[src/rtl/sum_decoder.sv]
// sum_decoder: recovers the per-cycle samples from a running-sum stream
// by differencing consecutive accumulator values modulo 2^SUM_W.
//
// Ports:
//   clk        clock
//   reset      synchronous, active-low reset
//   sum_valid  sum_in/wrap_in carry a new accumulator value this cycle
//   sum_in     running sum from the accumulator (SUM_W bits)
//   wrap_in    accumulator overflow flag for this sample
//   resync     accumulator was cleared; reference sum returns to 0
//   data_out   recovered sample (DATA_W bits)
//   data_valid one-cycle pulse, data_out is valid
//   range_err  sticky error: difference out of range or wrap mismatch
//   wrap_cnt   accumulator wraps seen, saturating at 255
//
// Build option: define SUM_DECODER_CHECK_EN to compile in the range and
// wrap-consistency checks and the ERR state. Without it range_err is 0
// and every accepted sample is output truncated to DATA_W bits.
module sum_decoder #(
    parameter int SUM_W  = 16,
    parameter int DATA_W = 8
) (
    input  logic              clk,
    input  logic              reset,
    input  logic              sum_valid,
    input  logic [SUM_W-1:0]  sum_in,
    input  logic              wrap_in,
    input  logic              resync,
    output logic [DATA_W-1:0] data_out,
    output logic              data_valid,
    output logic              range_err,
    output logic [7:0]        wrap_cnt
);

`ifdef SUM_DECODER_CHECK_EN
    typedef enum logic [1:0] {
        IDLE = 2'd0,
        RUN  = 2'd1,
        ERR  = 2'd2
    } state_t;
`else
    typedef enum logic {
        IDLE = 1'b0,
        RUN  = 1'b1
    } state_t;
`endif

    state_t           state;
    logic [SUM_W-1:0] prev;
    logic [SUM_W-1:0] base;
    logic [SUM_W-1:0] d;
    logic             accept;
    logic             wrap_inc;

    // prev is already 0 in IDLE; forcing the base keeps the first
    // difference independent of any stale register contents.
    assign base     = (state == IDLE) ? '0 : prev;
    assign d        = sum_in - base;
    assign wrap_inc = wrap_in && (wrap_cnt != 8'hFF);

`ifdef SUM_DECODER_CHECK_EN
    logic borrow;
    logic check_fail;
    logic err_q;

    assign accept     = sum_valid && (state != ERR);
    assign borrow     = (sum_in < base);
    // Reject a difference that does not fit in DATA_W bits, or an
    // overflow flag that disagrees with the observed borrow.
    assign check_fail = (d[SUM_W-1:DATA_W] != '0) ||
                        (wrap_in != borrow);
    assign range_err  = err_q;

    always_ff @(posedge clk) begin
        if (!reset) begin
            state      <= IDLE;
            prev       <= '0;
            data_out   <= '0;
            data_valid <= 1'b0;
            wrap_cnt   <= '0;
            err_q      <= 1'b0;
        end else if (resync) begin
            state      <= IDLE;
            prev       <= '0;
            data_valid <= 1'b0;
            wrap_cnt   <= '0;
            err_q      <= 1'b0;
        end else if (accept && check_fail) begin
            state      <= ERR;
            data_valid <= 1'b0;
            err_q      <= 1'b1;
        end else if (accept) begin
            state      <= RUN;
            prev       <= sum_in;
            data_out   <= d[DATA_W-1:0];
            data_valid <= 1'b1;
            if (wrap_inc) begin
                wrap_cnt <= wrap_cnt + 8'd1;
            end
        end else begin
            data_valid <= 1'b0;
        end
    end
`else
    // Upper difference bits only matter to the checks.
    logic unused_hi;

    assign accept    = sum_valid;
    assign unused_hi = ^d[SUM_W-1:DATA_W];
    assign range_err = 1'b0;

    always_ff @(posedge clk) begin
        if (!reset) begin
            state      <= IDLE;
            prev       <= '0;
            data_out   <= '0;
            data_valid <= 1'b0;
            wrap_cnt   <= '0;
        end else if (resync) begin
            state      <= IDLE;
            prev       <= '0;
            data_valid <= 1'b0;
            wrap_cnt   <= '0;
        end else if (accept) begin
            state      <= RUN;
            prev       <= sum_in;
            data_out   <= d[DATA_W-1:0];
            data_valid <= 1'b1;
            if (wrap_inc) begin
                wrap_cnt <= wrap_cnt + 8'd1;
            end
        end else begin
            data_valid <= 1'b0;
        end
    end
`endif

endmodule

[config.mk]
export PLATFORM = ihp-sg13g2
export DESIGN_NAME = sum_decoder
export DESIGN_NICKNAME = d
export VERILOG_FILES = /design/src/rtl/sum_decoder.sv
export SDC_FILE = /design/constraint.sdc
export NUM_CORES = 1
export LEC_CHECK = 0
export BUFFER_PORTS_ARGS = -buffer_cell sg13g2_buf_4
export CAP_MARGIN = 5
export CELL_PAD_IN_SITES_DETAIL_PLACEMENT = 2
export CELL_PAD_IN_SITES_GLOBAL_PLACEMENT = 2
export CORE_AREA = 24 24 117 129
export CTS_BUF_LIST = sg13g2_buf_4 sg13g2_buf_8
export DETAILED_ROUTE_END_ITERATION = 16
export DIE_AREA = 0 0 141 153
export GPL_ROUTABILITY_DRIVEN = 1
export PLACE_DENSITY_LB_ADDON = 0.1
export SETUP_SLACK_MARGIN = 0.05
export SKIP_CTS_REPAIR_TIMING = 1
export SLEW_MARGIN = 20
export SYNTH_ARGS = -nofsm -noshare
export SYNTH_HDL_FRONTEND = slang
export SYNTH_SLANG_ARGS = --single-unit
[constraint.sdc]
create_clock -name clk -period 1.4 [get_ports clk]
set_clock_uncertainty 0.2 [all_clocks]
set_input_delay 0.28 -clock clk [delete_from_list [all_inputs] [get_ports clk]]
set_output_delay 0.28 -clock clk [all_outputs]
set_load 0.01 [all_outputs]
# Word level (Yosys, flattened, before mapping)
# Cells that the tools add are included.
[word_totals]
out_inout_bits = 18
ff_bits = 26
inputBits = 21
[classes]
n_reduce_logical = 4
eq_ne = 1
muxes = 2
n_bitwise = 2
n_addsub = 2
[ops]
columns = ["operator", "count"]
rows = [
  ["$add 8x1->8 const B", 1],
  ["$mux 8", 1],
  ["$ne 8x8->1 const B", 1],
  ["$sub 8x8->8", 1],
  ["$reduce_and 2->1", 2],
  ["$not 1->1", 2],
  ["$reduce_or 2->1", 1],
  ["$logic_and 1x1->1", 1],
  ["$mux 1", 1],
]

# Logic depth before layout (Yosys ltp)
# Gate-level depths: netlist (run 1).
[logic_depth]
depth_word = 3
depth_mapped = 7

# Least setup slack after synthesis (run 1)
# OpenSTA, ideal clock, no wires.
[synth_path]
path_kind = "input port to flip-flop"
from = "input sum_in[2]"
to = "register data_out[7]"
stages = 6
arrival_time_ps = 1046
slack_ps = 16
n_path_buf = 0
setup_ps = 138
required_ps = 1062
cell_sequence = "inv_1 > a221oi_1 > or2_2 > a221oi_1 > or2_1 > a221oi_1"
[synth_between]
elab_chain_len = 1
[synth_rtl]
columns = ["element", "line_no", "text"]
rows = [
  ["from (decl)", "26", "input logic [SUM_W-1:0] sum_in,"],
  ["$sub 8x8->8", "58", "assign d = sum_in - base;"],
  ["to (signal assigned)", "127", "data_out <= d[DATA_W-1:0];"],
  ["to (decl)", "29", "output logic [DATA_W-1:0] data_out,"],
]
# No other way between the ends.
# A chain may end at the register's enable or synchronous reset.

# Worst setup path after layout (run 1)
[layout_path]
from = "register prev[1]"
to = "register data_out[7]"
[layout_between]
elab_chain_len = 2
[layout_rtl]
columns = ["element", "line_no", "text"]
rows = [
  ["from (decl)", "49", "logic [SUM_W-1:0] prev;"],
  ["from (signal assigned)", "126", "prev <= sum_in;"],
  ["$mux 8", "57", "assign base = (state == IDLE) ? '0 : prev;"],
  ["$sub 8x8->8", "58", ""],
]
# No other way between the ends.

==> results of run 1 <==
-- cell usage in the layout, fill, tap and decap left out --
master,count
a21oi_1,18
buf_2,7
xnor2_1,10
nor2_1,19
or2_1,2
tiehi,26
nor3_2,4
tielo,1
nand3_1,12
nand3b_1,1
nand2_1,35
a22oi_1,2
buf_1,27
nor3_1,3
nand4_1,1
nand2b_1,4
xor2_1,5
dfrbpq_1,24
inv_2,1
mux2_1,3
and2_1,4
a221oi_1,5
and3_1,1
o21ai_1,17
nor2b_1,7
buf_4,34
inv_1,8
a21o_1,1
or2_2,1
nor2b_2,1
nor4_1,2
dfrbpq_2,2
-- power by group --
group	internal, mW	switching [mW]
combinational	0.0747	0.0898
clock	0.137	0.177
sequential	1.03	0.00968
total	1.24	0.277
-- critical path: cells and delay by family (launching register included) --
family	cells	cell delay (ps)
AOI/OAI and AO/OA	3	430
and+or+nand+nor	3	370
DFF	1	200
buffers and inverters	1	120
-- stage by stage --
step	hold slack (ps)	setup TNS, ps	utilization (%)	area (um2)	cells
after floorplan	86.6	0	-	3110	227
after global placement	85.2	-286	38.6	3650	276
after detailed placement	87.0	-335	38.6	3650	276
after CTS	49.6	-82.2	39.5	3730	283
after global routing	48.1	-380	40.2	3800	288
final	60.8	-58.9	40.2	3800	288
-- registers in the layout (all words and copies together) (netlist names) --
name,cells
data_valid,1
data_out,8
prev,8
state,1
wrap_cnt,8
-- layout make-up --
class	count	area (um2)	area share, %
clock buffers	5	72.6	1.91
clock inverters	2	10.9	0.286
inverters	7	39.9	1.05
multi-input cells	158	1530	40.1
flip-flops and latches	26	1280	33.6
tie cells	27	196	5.15
repair buffers	63	680	17.9
-- worst paths after layout --
kind	endpoint	depth (start not counted)	slack, ps
worst max-delay path	data_out[7]	7	-50
worst min-delay path	prev[2]	3	60
worst max register to register	data_out[7]	7	-50
worst min register to register	data_out[4]	2	100
-- layer usage --
layer,share of wire (%),vias up
Metal1,-,847
Metal2,56,684
Metal3,43,10
Metal4,0.68,0
Metal5,0,-
-- cells by family after synthesis --
logic type	synth area share, %
mux	1.86
xor+xnor	7.44
other cells	0.496
compound gates	14.5
flops	43.5
simple gates	27.3
buf+inv	4.89
==> out/qor.json, run 1 <==
{
  "post-place-ws_ps": -136,
  "io_buffer_count": 29,
  "drtPass1Iterations": 4,
  "clk_path_buf_depth": 2,
  "rsz_0062_raised_after_global_routing": "true",
  "netlist.top_cell.by_area": "dfrbpq_1",
  "dieArea_um2": 21600,
  "synth_cell_type_count": 30,
  "initialDrtViolationCount": 61,
  "die_w_um": 141,
  "fanout_violations": 0,
  "drv.max_cap_violation_count": 0,
  "worst-slew-pin-transition_ps": 208,
  "final_min_period_over_clock_period_pct": 104,
  "cp-startpoint": "prev[1]",
  "synthesis.instances": 202,
  "grt_pass1_vias": 1709,
  "row_count": 27,
  "clock_tree_from_tritoncts": "done",
  "nFillCells": 671,
  "finalSetupViolations": 2,
  "critPathMaxFanout": 4,
  "die_h_um": 153,
  "nWellTaps": 0,
  "worst_path_largest_cell_delay_ps": 200,
  "period_needed_ps": 1450,
  "final_net_count": 309,
  "ys_seq_area_share_pct": 43.5,
  "syn-cell-area_um2": 2930,
  "metal3_usage_pct": 6.65,
  "clock_root_buffer": "buf_4",
  "crit_chain": "nand2b_1 > a221oi_1 > or2_2 > a221oi_1 > buf_2 > or2_1 > a221oi_1",
  "busiest_layer": "Metal2",
  "route.final.wire_length_um": 6520,
  "yosys.cell_count.top_type": "nand2_1",
  "timing.critical_path.to_type": "flip-flop",
  "setup_ws_post_layout_ps": -51.5,
  "metal4WireLength_um": 44,
  "remaining_antenna_violation_count": 0,
  "fraction_of_layout_cells_with_a_size_suffix_above_1_pct": 17.4,
  "netlist_top_cells_area": "dfrbpq_1 43%, nand2_1 8.7%, a21oi_1 5.6%",
  "critPathLaunchType": "flip-flop",
  "worstHoldPathType": "in2reg",
  "drc_errors": 0,
  "path_class": "reg2reg",
  "clock_tree.htree_level_count": 2,
  "wl_metal2_um": 3670,
  "grt.total_usage_pct": 4.24,
  "worst_skew_pair.late_latency_ps": 200,
  "viasPerCell": 5.35,
  "crit-reg2reg-launch": "prev[1]",
  "areaGrowthSynthToFinish_pct": 29.9,
  "number_of_antenna_repair_diodes": 0,
  "floorplan.io_pins": 39,
  "p_leak_nw": 359,
  "critical-path-slowest-cell": "dfrbpq_2",
  "postSynthRegisterBits": 26,
  "total_power_mw": 1.52,
  "gp_routability_congestion": 0.486,
  "worst_ir_drop_vdd_v": 0.00244,
  "vias": 1541,
  "synth-warning-count": 1,
  "grt_antenna_before_repair": 0,
  "cts_buffers": 5,
  "routed_wire_per_std_cell_um": 22.6,
  "synth_top_area_share_pct": 43.5,
  "grt.metal2_usage_pct": 10.7,
  "outcome": "finished, violations left",
  "floorplan.initialDensity_pct": 31.0,
  "cts_sinks": 26,
  "maxSlewHeadroom_pct": 91.7,
  "timing_max_transition_violations_final": 0,
  "global_route.usage.metal4_pct": 0,
  "synth.top_cells.by_count": "35 x nand2_1, 26 x dfrbpq_1, 19 x nor2_1",
  "pin_count_of_the_biggest_net_entering_global_routing": 9,
  "clk_transition_reported_paths_ps": 50,
  "critPathRequiredTime_ps": 1260,
  "finalHoldViolCount": 0,
  "globalRoute.totalOverflow": 0,
  "detailroute.wirelength.metal3_um": 2810,
  "coreArea_um2": 9450,
  "synth_top_flop_cell": "dfrbpq_1",
  "first_pass_grt_wire_length_um": 10300,
  "failed_checks": "setup timing",
  "place_hpwl_um": 5230,
  "crit_path_frequent_cell": "a221oi_1",
  "average_cell_area_after_synthesis_um2": 14.5,
  "power_per_cell_area_nw_per_um2": 398,
  "clock.fmax_mhz": 689,
  "min_from": "sum_in[2]",
  "arrival_ps": 1310
}
Power figures use the tool's default switching activity.
==> run 2, diff against run 1 <==
PLACE_DENSITY = 0.76   (was default)
PLACE_DENSITY_LB_ADDON = default   (was 0.1)
==> run 2 against run 1 <==
The run now ends clean. Critical path depth is the same. Setup slack gained 83 ps. Wire length grew 2.5%. Maximum frequency up 6.1%. Register-to-register slack better by 80 ps. Hold slack lost 4.3 ps. Sequential power hardly changed. Via count fell by 0.91%. Highest routed layer unchanged.
==> out/qor.json, run 2 (same netlist as run 1, synthesis figures left out) <==
{
  "clk_path_buf_depth": {"value": 2, "change": "unchanged"},
  "fanout_violations": {"value": 0, "change": "unchanged"},
  "crit_path_frequent_cell": {"value": "a221oi_1", "change": "unchanged"},
  "rsz_0062_raised_after_global_routing": {"value": "true", "change": "unchanged"},
  "power.share.switching": {"value": 18.0, "unit": "%", "change": "was 18.2%"},
  "drtPass1Iterations": {"value": 4, "change": "unchanged"},
  "finalSetupViolations": {"value": 0, "change": "was 2"},
  "remaining_antenna_violation_count": {"value": 0, "change": "unchanged"},
  "place_hpwl": {"value": 5460, "unit": "um", "change": "was 5230 um"},
  "grt_antenna_before_repair": {"value": 0, "change": "unchanged"},
  "mostFrequentLayoutCell": {"value": "nand2_1", "change": "unchanged"},
  "globalRoute.totalOverflow": {"value": 0, "change": "unchanged"},
  "routed_wire_per_std_cell": {"value": 23.0, "unit": "um", "change": "was 22.6 um"},
  "placed_cells": {"value": 280, "change": "was 276"},
  "clk_transition_reported_paths": {"value": 60, "unit": "ps", "change": "was 50 ps"},
  "clock_root_buffer": {"value": "buf_4", "change": "unchanged"},
  "floorplan.initialDensity": {"value": 31.0, "unit": "%", "change": "unchanged"},
  "grt.total_usage": {"value": 4.33, "unit": "%", "change": "was 4.24%"},
  "areaGrowthSynthToFinish": {"value": 30.0, "unit": "%", "change": "was 29.9%"},
  "power.share.combinational": {"value": 11.0, "unit": "%", "change": "was 10.9%"},
  "worst_path_largest_cell_delay": {"value": 190, "unit": "ps", "change": "was 200 ps"},
  "timing.critical_path.to_type": {"value": "flip-flop", "change": "unchanged"},
  "worst_ir_drop_vdd": {"value": 0.00425, "unit": "V", "change": "was 0.00244 V"},
  "p_leak": {"value": 359, "unit": "nW", "change": "about the same"},
  "power_frac_clock": {"value": 20.4, "unit": "%", "change": "was 20.7%"},
  "io_buffer_count": {"value": 29, "change": "unchanged"},
  "initialDrtViolationCount": {"value": 76, "change": "was 61"},
  "crit_chain": {"value": "nand2b_1 > a221oi_1 > or2_2 > a221oi_1 > buf_2 > or2_1 > a221oi_1", "change": "unchanged"},
  "number_of_antenna_repair_diodes": {"value": 0, "change": "unchanged"},
  "vias": {"value": 1527, "change": "was 1541"},
  "arrival": {"value": 1220, "unit": "ps", "change": "was 1310 ps"},
  "layout.cells.most_common_list": {"value": "35 x nand2_1, 34 x buf_4, 30 x buf_1, 26 x tiehi, 25 x dfrbpq_1", "change": "was 35 x nand2_1, 34 x buf_4, 27 x buf_1, 26 x tiehi, 24 x dfrbpq_1"},
  "power_per_cell_area": {"value": 397, "unit": "nW/um2", "change": "was 398 nW/um2"},
  "die_h": {"value": 153, "unit": "um", "change": "unchanged"},
  "cts_sinks": {"value": 26, "change": "unchanged"},
  "register_area": {"value": 1280, "unit": "um2", "change": "about the same"},
  "drv.max_cap_violation_count": {"value": 0, "change": "unchanged"},
  "row_count": {"value": 27, "change": "unchanged"},
  "critPathLaunchType": {"value": "flip-flop", "change": "unchanged"},
  "viasPerCell": {"value": 5.25, "change": "was 5.35"},
  "pin_count_of_the_biggest_net_entering_global_routing": {"value": 9, "change": "unchanged"},
  "nFillCells": {"value": 670, "change": "was 671"},
  "fraction_of_layout_cells_with_a_size_suffix_above_1": {"value": 16.2, "unit": "%", "change": "was 17.4%"},
  "clock.fmax": {"value": 731, "unit": "MHz", "change": "was 689 MHz"},
  "final_core_occ": {"value": 40.3, "unit": "%", "change": "was 40.2%"},
  "critical-path-slowest-cell": {"value": "dfrbpq_1", "change": "was dfrbpq_2"},
  "die_w": {"value": 141, "unit": "um", "change": "unchanged"},
  "critPathMaxFanout": {"value": 4, "change": "unchanged"},
  "reg.largest.list": {"value": "data_out: 8 flops, prev: 8 flops, wrap_cnt: 8 flops", "change": "unchanged"},
  "finish.cell_count_without_fillers": {"value": 291, "change": "was 288"},
  "clock_tree.htree_level_count": {"value": 2, "change": "unchanged"},
  "cts_buffers": {"value": 5, "change": "unchanged"},
  "outcome": {"value": "finished, final reports clean", "change": "was finished, violations left"},
  "finalHoldViolCount": {"value": 0, "change": "unchanged"},
  "multi_input_comb_area": {"value": 1510, "unit": "um2", "change": "was 1530 um2"},
  "timing_max_transition_violations_final": {"value": 0, "change": "unchanged"},
  "grt_pass1_vias": {"value": 1688, "change": "was 1709"},
  "critPathRequiredTime": {"value": 1260, "unit": "ps", "change": "about the same"},
  "maxSlewHeadroom": {"value": 91.8, "unit": "%", "change": "was 91.7%"},
  "worst-slew-pin-transition": {"value": 205, "unit": "ps", "change": "was 208 ps"},
  "period_needed": {"value": 1370, "unit": "ps", "change": "was 1450 ps"},
  "drc_errors": {"value": 0, "change": "unchanged"},
  "gp_routability_congestion": {"value": 0.499, "change": "was 0.486"},
  "route.final.wire_length": {"value": 6680, "unit": "um", "change": "was 6520 um"},
  "first_pass_grt_wire_length": {"value": 10600, "unit": "um", "change": "was 10300 um"},
  "nWellTaps": {"value": 0, "change": "unchanged"},
  "worst_skew_pair.late_latency": {"value": 200, "unit": "ps", "change": "about the same"},
  "coreArea": {"value": 9450, "unit": "um2", "change": "unchanged"},
  "share_seq_of_total_power": {"value": 68.5, "unit": "%", "change": "was 68.4%"},
  "worstHoldPathType": {"value": "in2reg", "change": "unchanged"},
  "dieArea": {"value": 21600, "unit": "um2", "change": "unchanged"},
  "cellInternalPower": {"value": 1.24, "unit": "mW", "change": "about the same"},
  "clock_tree_from_tritoncts": {"value": "done", "change": "unchanged"},
  "p_sw": {"value": 0.273, "unit": "mW", "change": "was 0.277 mW"},
  "final_net_count": {"value": 312, "change": "was 309"},
  "floorplan.io_pins": {"value": 39, "change": "unchanged"},
  "path_class": {"value": "reg2reg", "change": "unchanged"},
  "final_min_period_over_clock_period": {"value": 97.8, "unit": "%", "change": "was 104%"},
  "setup_total_negative_slack": {"value": 0, "unit": "ps", "change": "was -58.9 ps"}
}
run 2: power groups by stage:
| stage | clock network, mW | registers [mW] | logic [mW] |
|---|---|---|---|
| finish | 0.309 | 1.04 | 0.167 |
| global route | 0.361 | 1.04 | 0.187 |
| CTS | 0.327 | 1.04 | 0.165 |
| detailed placement | 0 | 1.05 | 0.164 |
| global placement | 0 | 1.05 | 0.160 |
| floorplan | 0 | 1.05 | 0.0855 |
run 2: layer usage:
metal / track usage, % / share of wire, % / wire [um] / up-vias
Metal1: - / - / - / 851
Metal2: 11.3 / 57 / 3790 / 670
Metal3: 6.54 / 43 / 2880 / 6
Metal4: 0 / 0.19 / 13 / 0
Metal5: 0 / 0 / 0 / -
run 2: layout make-up:
cell class,instances,area share (%)
tie cells,27,5.15
repair buffers,66,18.4
clock inverters,2,0.286
clock buffers,5,1.91
inverters,7,1.05
multi-input cells,158,39.7
flip-flops and latches,26,33.5
run 2: critical path, delay by kind of cell, from the launching register on:
family | cells | cell delay, ps
buf+inv | 1 | 120
simple gates | 3 | 350
compound gates | 3 | 370
flops | 1 | 190
run 2: path summary, 6_finish.rpt:
kind,endpoint,start,slack (ps),cells after the start
worst max-delay path,data_out[7],prev[1],30,7
worst min-delay path,data_out[3],reset,60,2
worst max register to register,data_out[7],prev[1],30,7
worst min register to register,data_out[4],data_out[4],100,2
run 2: metrics by stage:
stage	setup WS, ps	total power [mW]	hold slack (ps)	instance area [um2]
floorplan	30.6	1.14	86.6	3110
global placement	-103	1.21	84.5	3670
finish	31.4	1.51	56.5	3810
detailed placement	-105	1.22	85.6	3670
global route	-41.2	1.58	44.6	3810
CTS	27.9	1.53	52.4	3760
==> run 3, diff against run 2 <==
CORE_AREA = 24 24 104 127   (was 24 24 117 129)
DIE_AREA = 0 0 128 151   (was 0 0 141 153)
PLACE_DENSITY = 0.85   (was 0.76)
clock period = 1.7 ns   (was 1.4 ns; I/O delays follow)
==> run 3 against run 2 <==
Maximum frequency is 7.9% lower. Die area is 10% lower. Setup slack better by 180 ps. Largest cell class unchanged. Largest power group unchanged.
==> out/qor.json, run 3 (same netlist as run 1, synthesis figures left out) <==
{
  "outcome": {"value": "finished, final reports clean", "change": "unchanged"},
  "clk_path_buf_depth": {"value": 2, "change": "unchanged"},
  "worst-slew-pin-transition": {"value": 324, "unit": "ps", "change": "was 205 ps"},
  "viasPerCell": {"value": 5.45, "change": "was 5.25"},
  "floorplan.initialDensity": {"value": 37.4, "unit": "%", "change": "was 31.0%"},
  "clock_tree_from_tritoncts": {"value": "done", "change": "unchanged"},
  "drc_errors": {"value": 0, "change": "unchanged"},
  "final_net_count": {"value": 287, "change": "was 312"},
  "critPathLaunchType": {"value": "flip-flop", "change": "unchanged"},
  "route.final.wire_length": {"value": 6350, "unit": "um", "change": "was 6680 um"},
  "io_buffer_count": {"value": 29, "change": "unchanged"},
  "power_per_cell_area": {"value": 343, "unit": "nW/um2", "change": "was 397 nW/um2"},
  "finalSetupViolations": {"value": 0, "change": "unchanged"},
  "routed_wire_per_std_cell": {"value": 23.9, "unit": "um", "change": "was 23.0 um"},
  "die_h": {"value": 151, "unit": "um", "change": "was 153 um"},
  "initialDrtViolationCount": {"value": 99, "change": "was 76"},
  "clock.fmax": {"value": 673, "unit": "MHz", "change": "was 731 MHz"},
  "areaGrowthSynthToFinish": {"value": 22.9, "unit": "%", "change": "was 30.0%"},
  "globalRoute.totalOverflow": {"value": 0, "change": "unchanged"},
  "die_w": {"value": 128, "unit": "um", "change": "was 141 um"},
  "grt.total_usage": {"value": 4.74, "unit": "%", "change": "was 4.33%"},
  "clock_root_buffer": {"value": "buf_4", "change": "unchanged"},
  "critPathRequiredTime": {"value": 1560, "unit": "ps", "change": "was 1260 ps"},
  "worst_skew_pair.late_latency": {"value": 200, "unit": "ps", "change": "about the same"},
  "p_leak": {"value": 270, "unit": "nW", "change": "was 359 nW"},
  "drtPass1Iterations": {"value": 4, "change": "unchanged"},
  "floorplan.io_pins": {"value": 39, "change": "unchanged"},
  "clk_transition_reported_paths": {"value": 50, "unit": "ps", "change": "was 60 ps"},
  "worstHoldPathType": {"value": "in2reg", "change": "unchanged"},
  "layout.cells.most_common_list": {"value": "35 x nand2_1, 34 x buf_4, 26 x dfrbpq_1, 26 x tiehi, 19 x nor2_1", "change": "was 35 x nand2_1, 34 x buf_4, 30 x buf_1, 26 x tiehi, 25 x dfrbpq_1"},
  "total_power": {"value": 1.24, "unit": "mW", "change": "was 1.51 mW"},
  "timing_max_transition_violations_final": {"value": 0, "change": "unchanged"},
  "cts_sinks": {"value": 26, "change": "unchanged"},
  "pin_count_of_the_biggest_net_entering_global_routing": {"value": 9, "change": "unchanged"},
  "final_min_period_over_clock_period": {"value": 87.4, "unit": "%", "change": "was 97.8%"},
  "period_needed": {"value": 1490, "unit": "ps", "change": "was 1370 ps"},
  "remaining_antenna_violation_count": {"value": 0, "change": "unchanged"},
  "nWellTaps": {"value": 0, "change": "unchanged"},
  "number_of_antenna_repair_diodes": {"value": 0, "change": "unchanged"},
  "arrival": {"value": 1340, "unit": "ps", "change": "was 1220 ps"},
  "finalHoldViolCount": {"value": 0, "change": "unchanged"},
  "worst_ir_drop_vdd": {"value": 0.00173, "unit": "V", "change": "was 0.00425 V"},
  "grt_antenna_before_repair": {"value": 0, "change": "unchanged"},
  "clock_tree.htree_level_count": {"value": 2, "change": "unchanged"},
  "mostFrequentLayoutCell": {"value": "nand2_1", "change": "unchanged"},
  "fanout_violations": {"value": 0, "change": "unchanged"},
  "fraction_of_layout_cells_with_a_size_suffix_above_1": {"value": 13.9, "unit": "%", "change": "was 16.2%"},
  "critPathMaxFanout": {"value": 4, "change": "unchanged"},
  "grt_pass1_vias": {"value": 1602, "change": "was 1688"},
  "reg.largest.list": {"value": "data_out: 8 flops, prev: 8 flops, wrap_cnt: 8 flops", "change": "unchanged"},
  "setup_total_negative_slack": {"value": 0, "unit": "ps", "change": "unchanged"},
  "timing.critical_path.to_type": {"value": "flip-flop", "change": "unchanged"},
  "vias": {"value": 1449, "change": "was 1527"},
  "row_count": {"value": 26, "change": "was 27"},
  "place_hpwl": {"value": 5120, "unit": "um", "change": "was 5460 um"},
  "rsz_0062_raised_after_global_routing": {"value": "false", "change": "was true"},
  "cts_buffers": {"value": 5, "change": "unchanged"},
  "path_class": {"value": "reg2reg", "change": "unchanged"},
  "dieArea": {"value": 19300, "unit": "um2", "change": "was 21600 um2"},
  "drv.max_cap_violation_count": {"value": 0, "change": "unchanged"},
  "maxSlewHeadroom": {"value": 87.1, "unit": "%", "change": "was 91.8%"},
  "gp_routability_congestion": {"value": 0.482, "change": "was 0.499"},
  "first_pass_grt_wire_length": {"value": 10200, "unit": "um", "change": "was 10600 um"},
  "coreArea": {"value": 7830, "unit": "um2", "change": "was 9450 um2"}
}
-- run 3: worst max-delay path, cell delays in order (launching register included) --
cell	delay, ps
dfrbpq_1	200
nor2b_2	150
a221oi_1	110
or2_2	170
a221oi_1	300
nor4_1	110
a221oi_1	100
-- run 3: area by class of cell --
type / count / area [um2]
flip-flops and latches: 26 / 1270
clock inverters: 2 / 10.9
clock buffers: 5 / 72.6
tie cells: 27 / 196
inverters: 7 / 39.9
fillers: 546 / 4230
repair buffers: 41 / 508
multi-input cells: 158 / 1500
-- run 3: final timing paths --
path	cells past startpoint	startpoint	slack [ps]	to
max	6	prev[0]	210	data_out[7]
min	2	reset	110	data_out[3]
max reg2reg	6	prev[0]	210	data_out[7]
min reg2reg	2	data_out[4]	110	data_out[4]
-- run 3: through the flow --
stage / worst slack [ps] / std cells / utilization [%] / area [um2] / hold slack [ps]
after global routing: 91.0 / 266 / 45.9 / 3600 / 103
after global placement: 92.3 / 259 / 44.9 / 3510 / 84.3
after detailed placement: 97.9 / 259 / 44.9 / 3510 / 106
after CTS: 220 / 266 / 45.9 / 3600 / 107
after floorplan: 256 / 227 / - / 3110 / 86.6
final: 214 / 266 / 45.9 / 3600 / 114
-- run 3: per-layer routing --
metal | vias to the layer above | GRT usage (%) | wire length [um]
Metal5 | - | 0 | 0
Metal4 | 0 | 0 | 64
Metal3 | 10 | 7.04 | 2630
Metal2 | 634 | 12.6 | 3650
Metal1 | 805 | - | -
-- run 3: where the power goes --
part	internal [mW]	total [mW]	switching [mW]
Combinational	0.0544	0.124	0.0699
Sequential	0.845	0.855	0.00938
Clock	0.113	0.257	0.144
Total	1.01	1.24	0.223
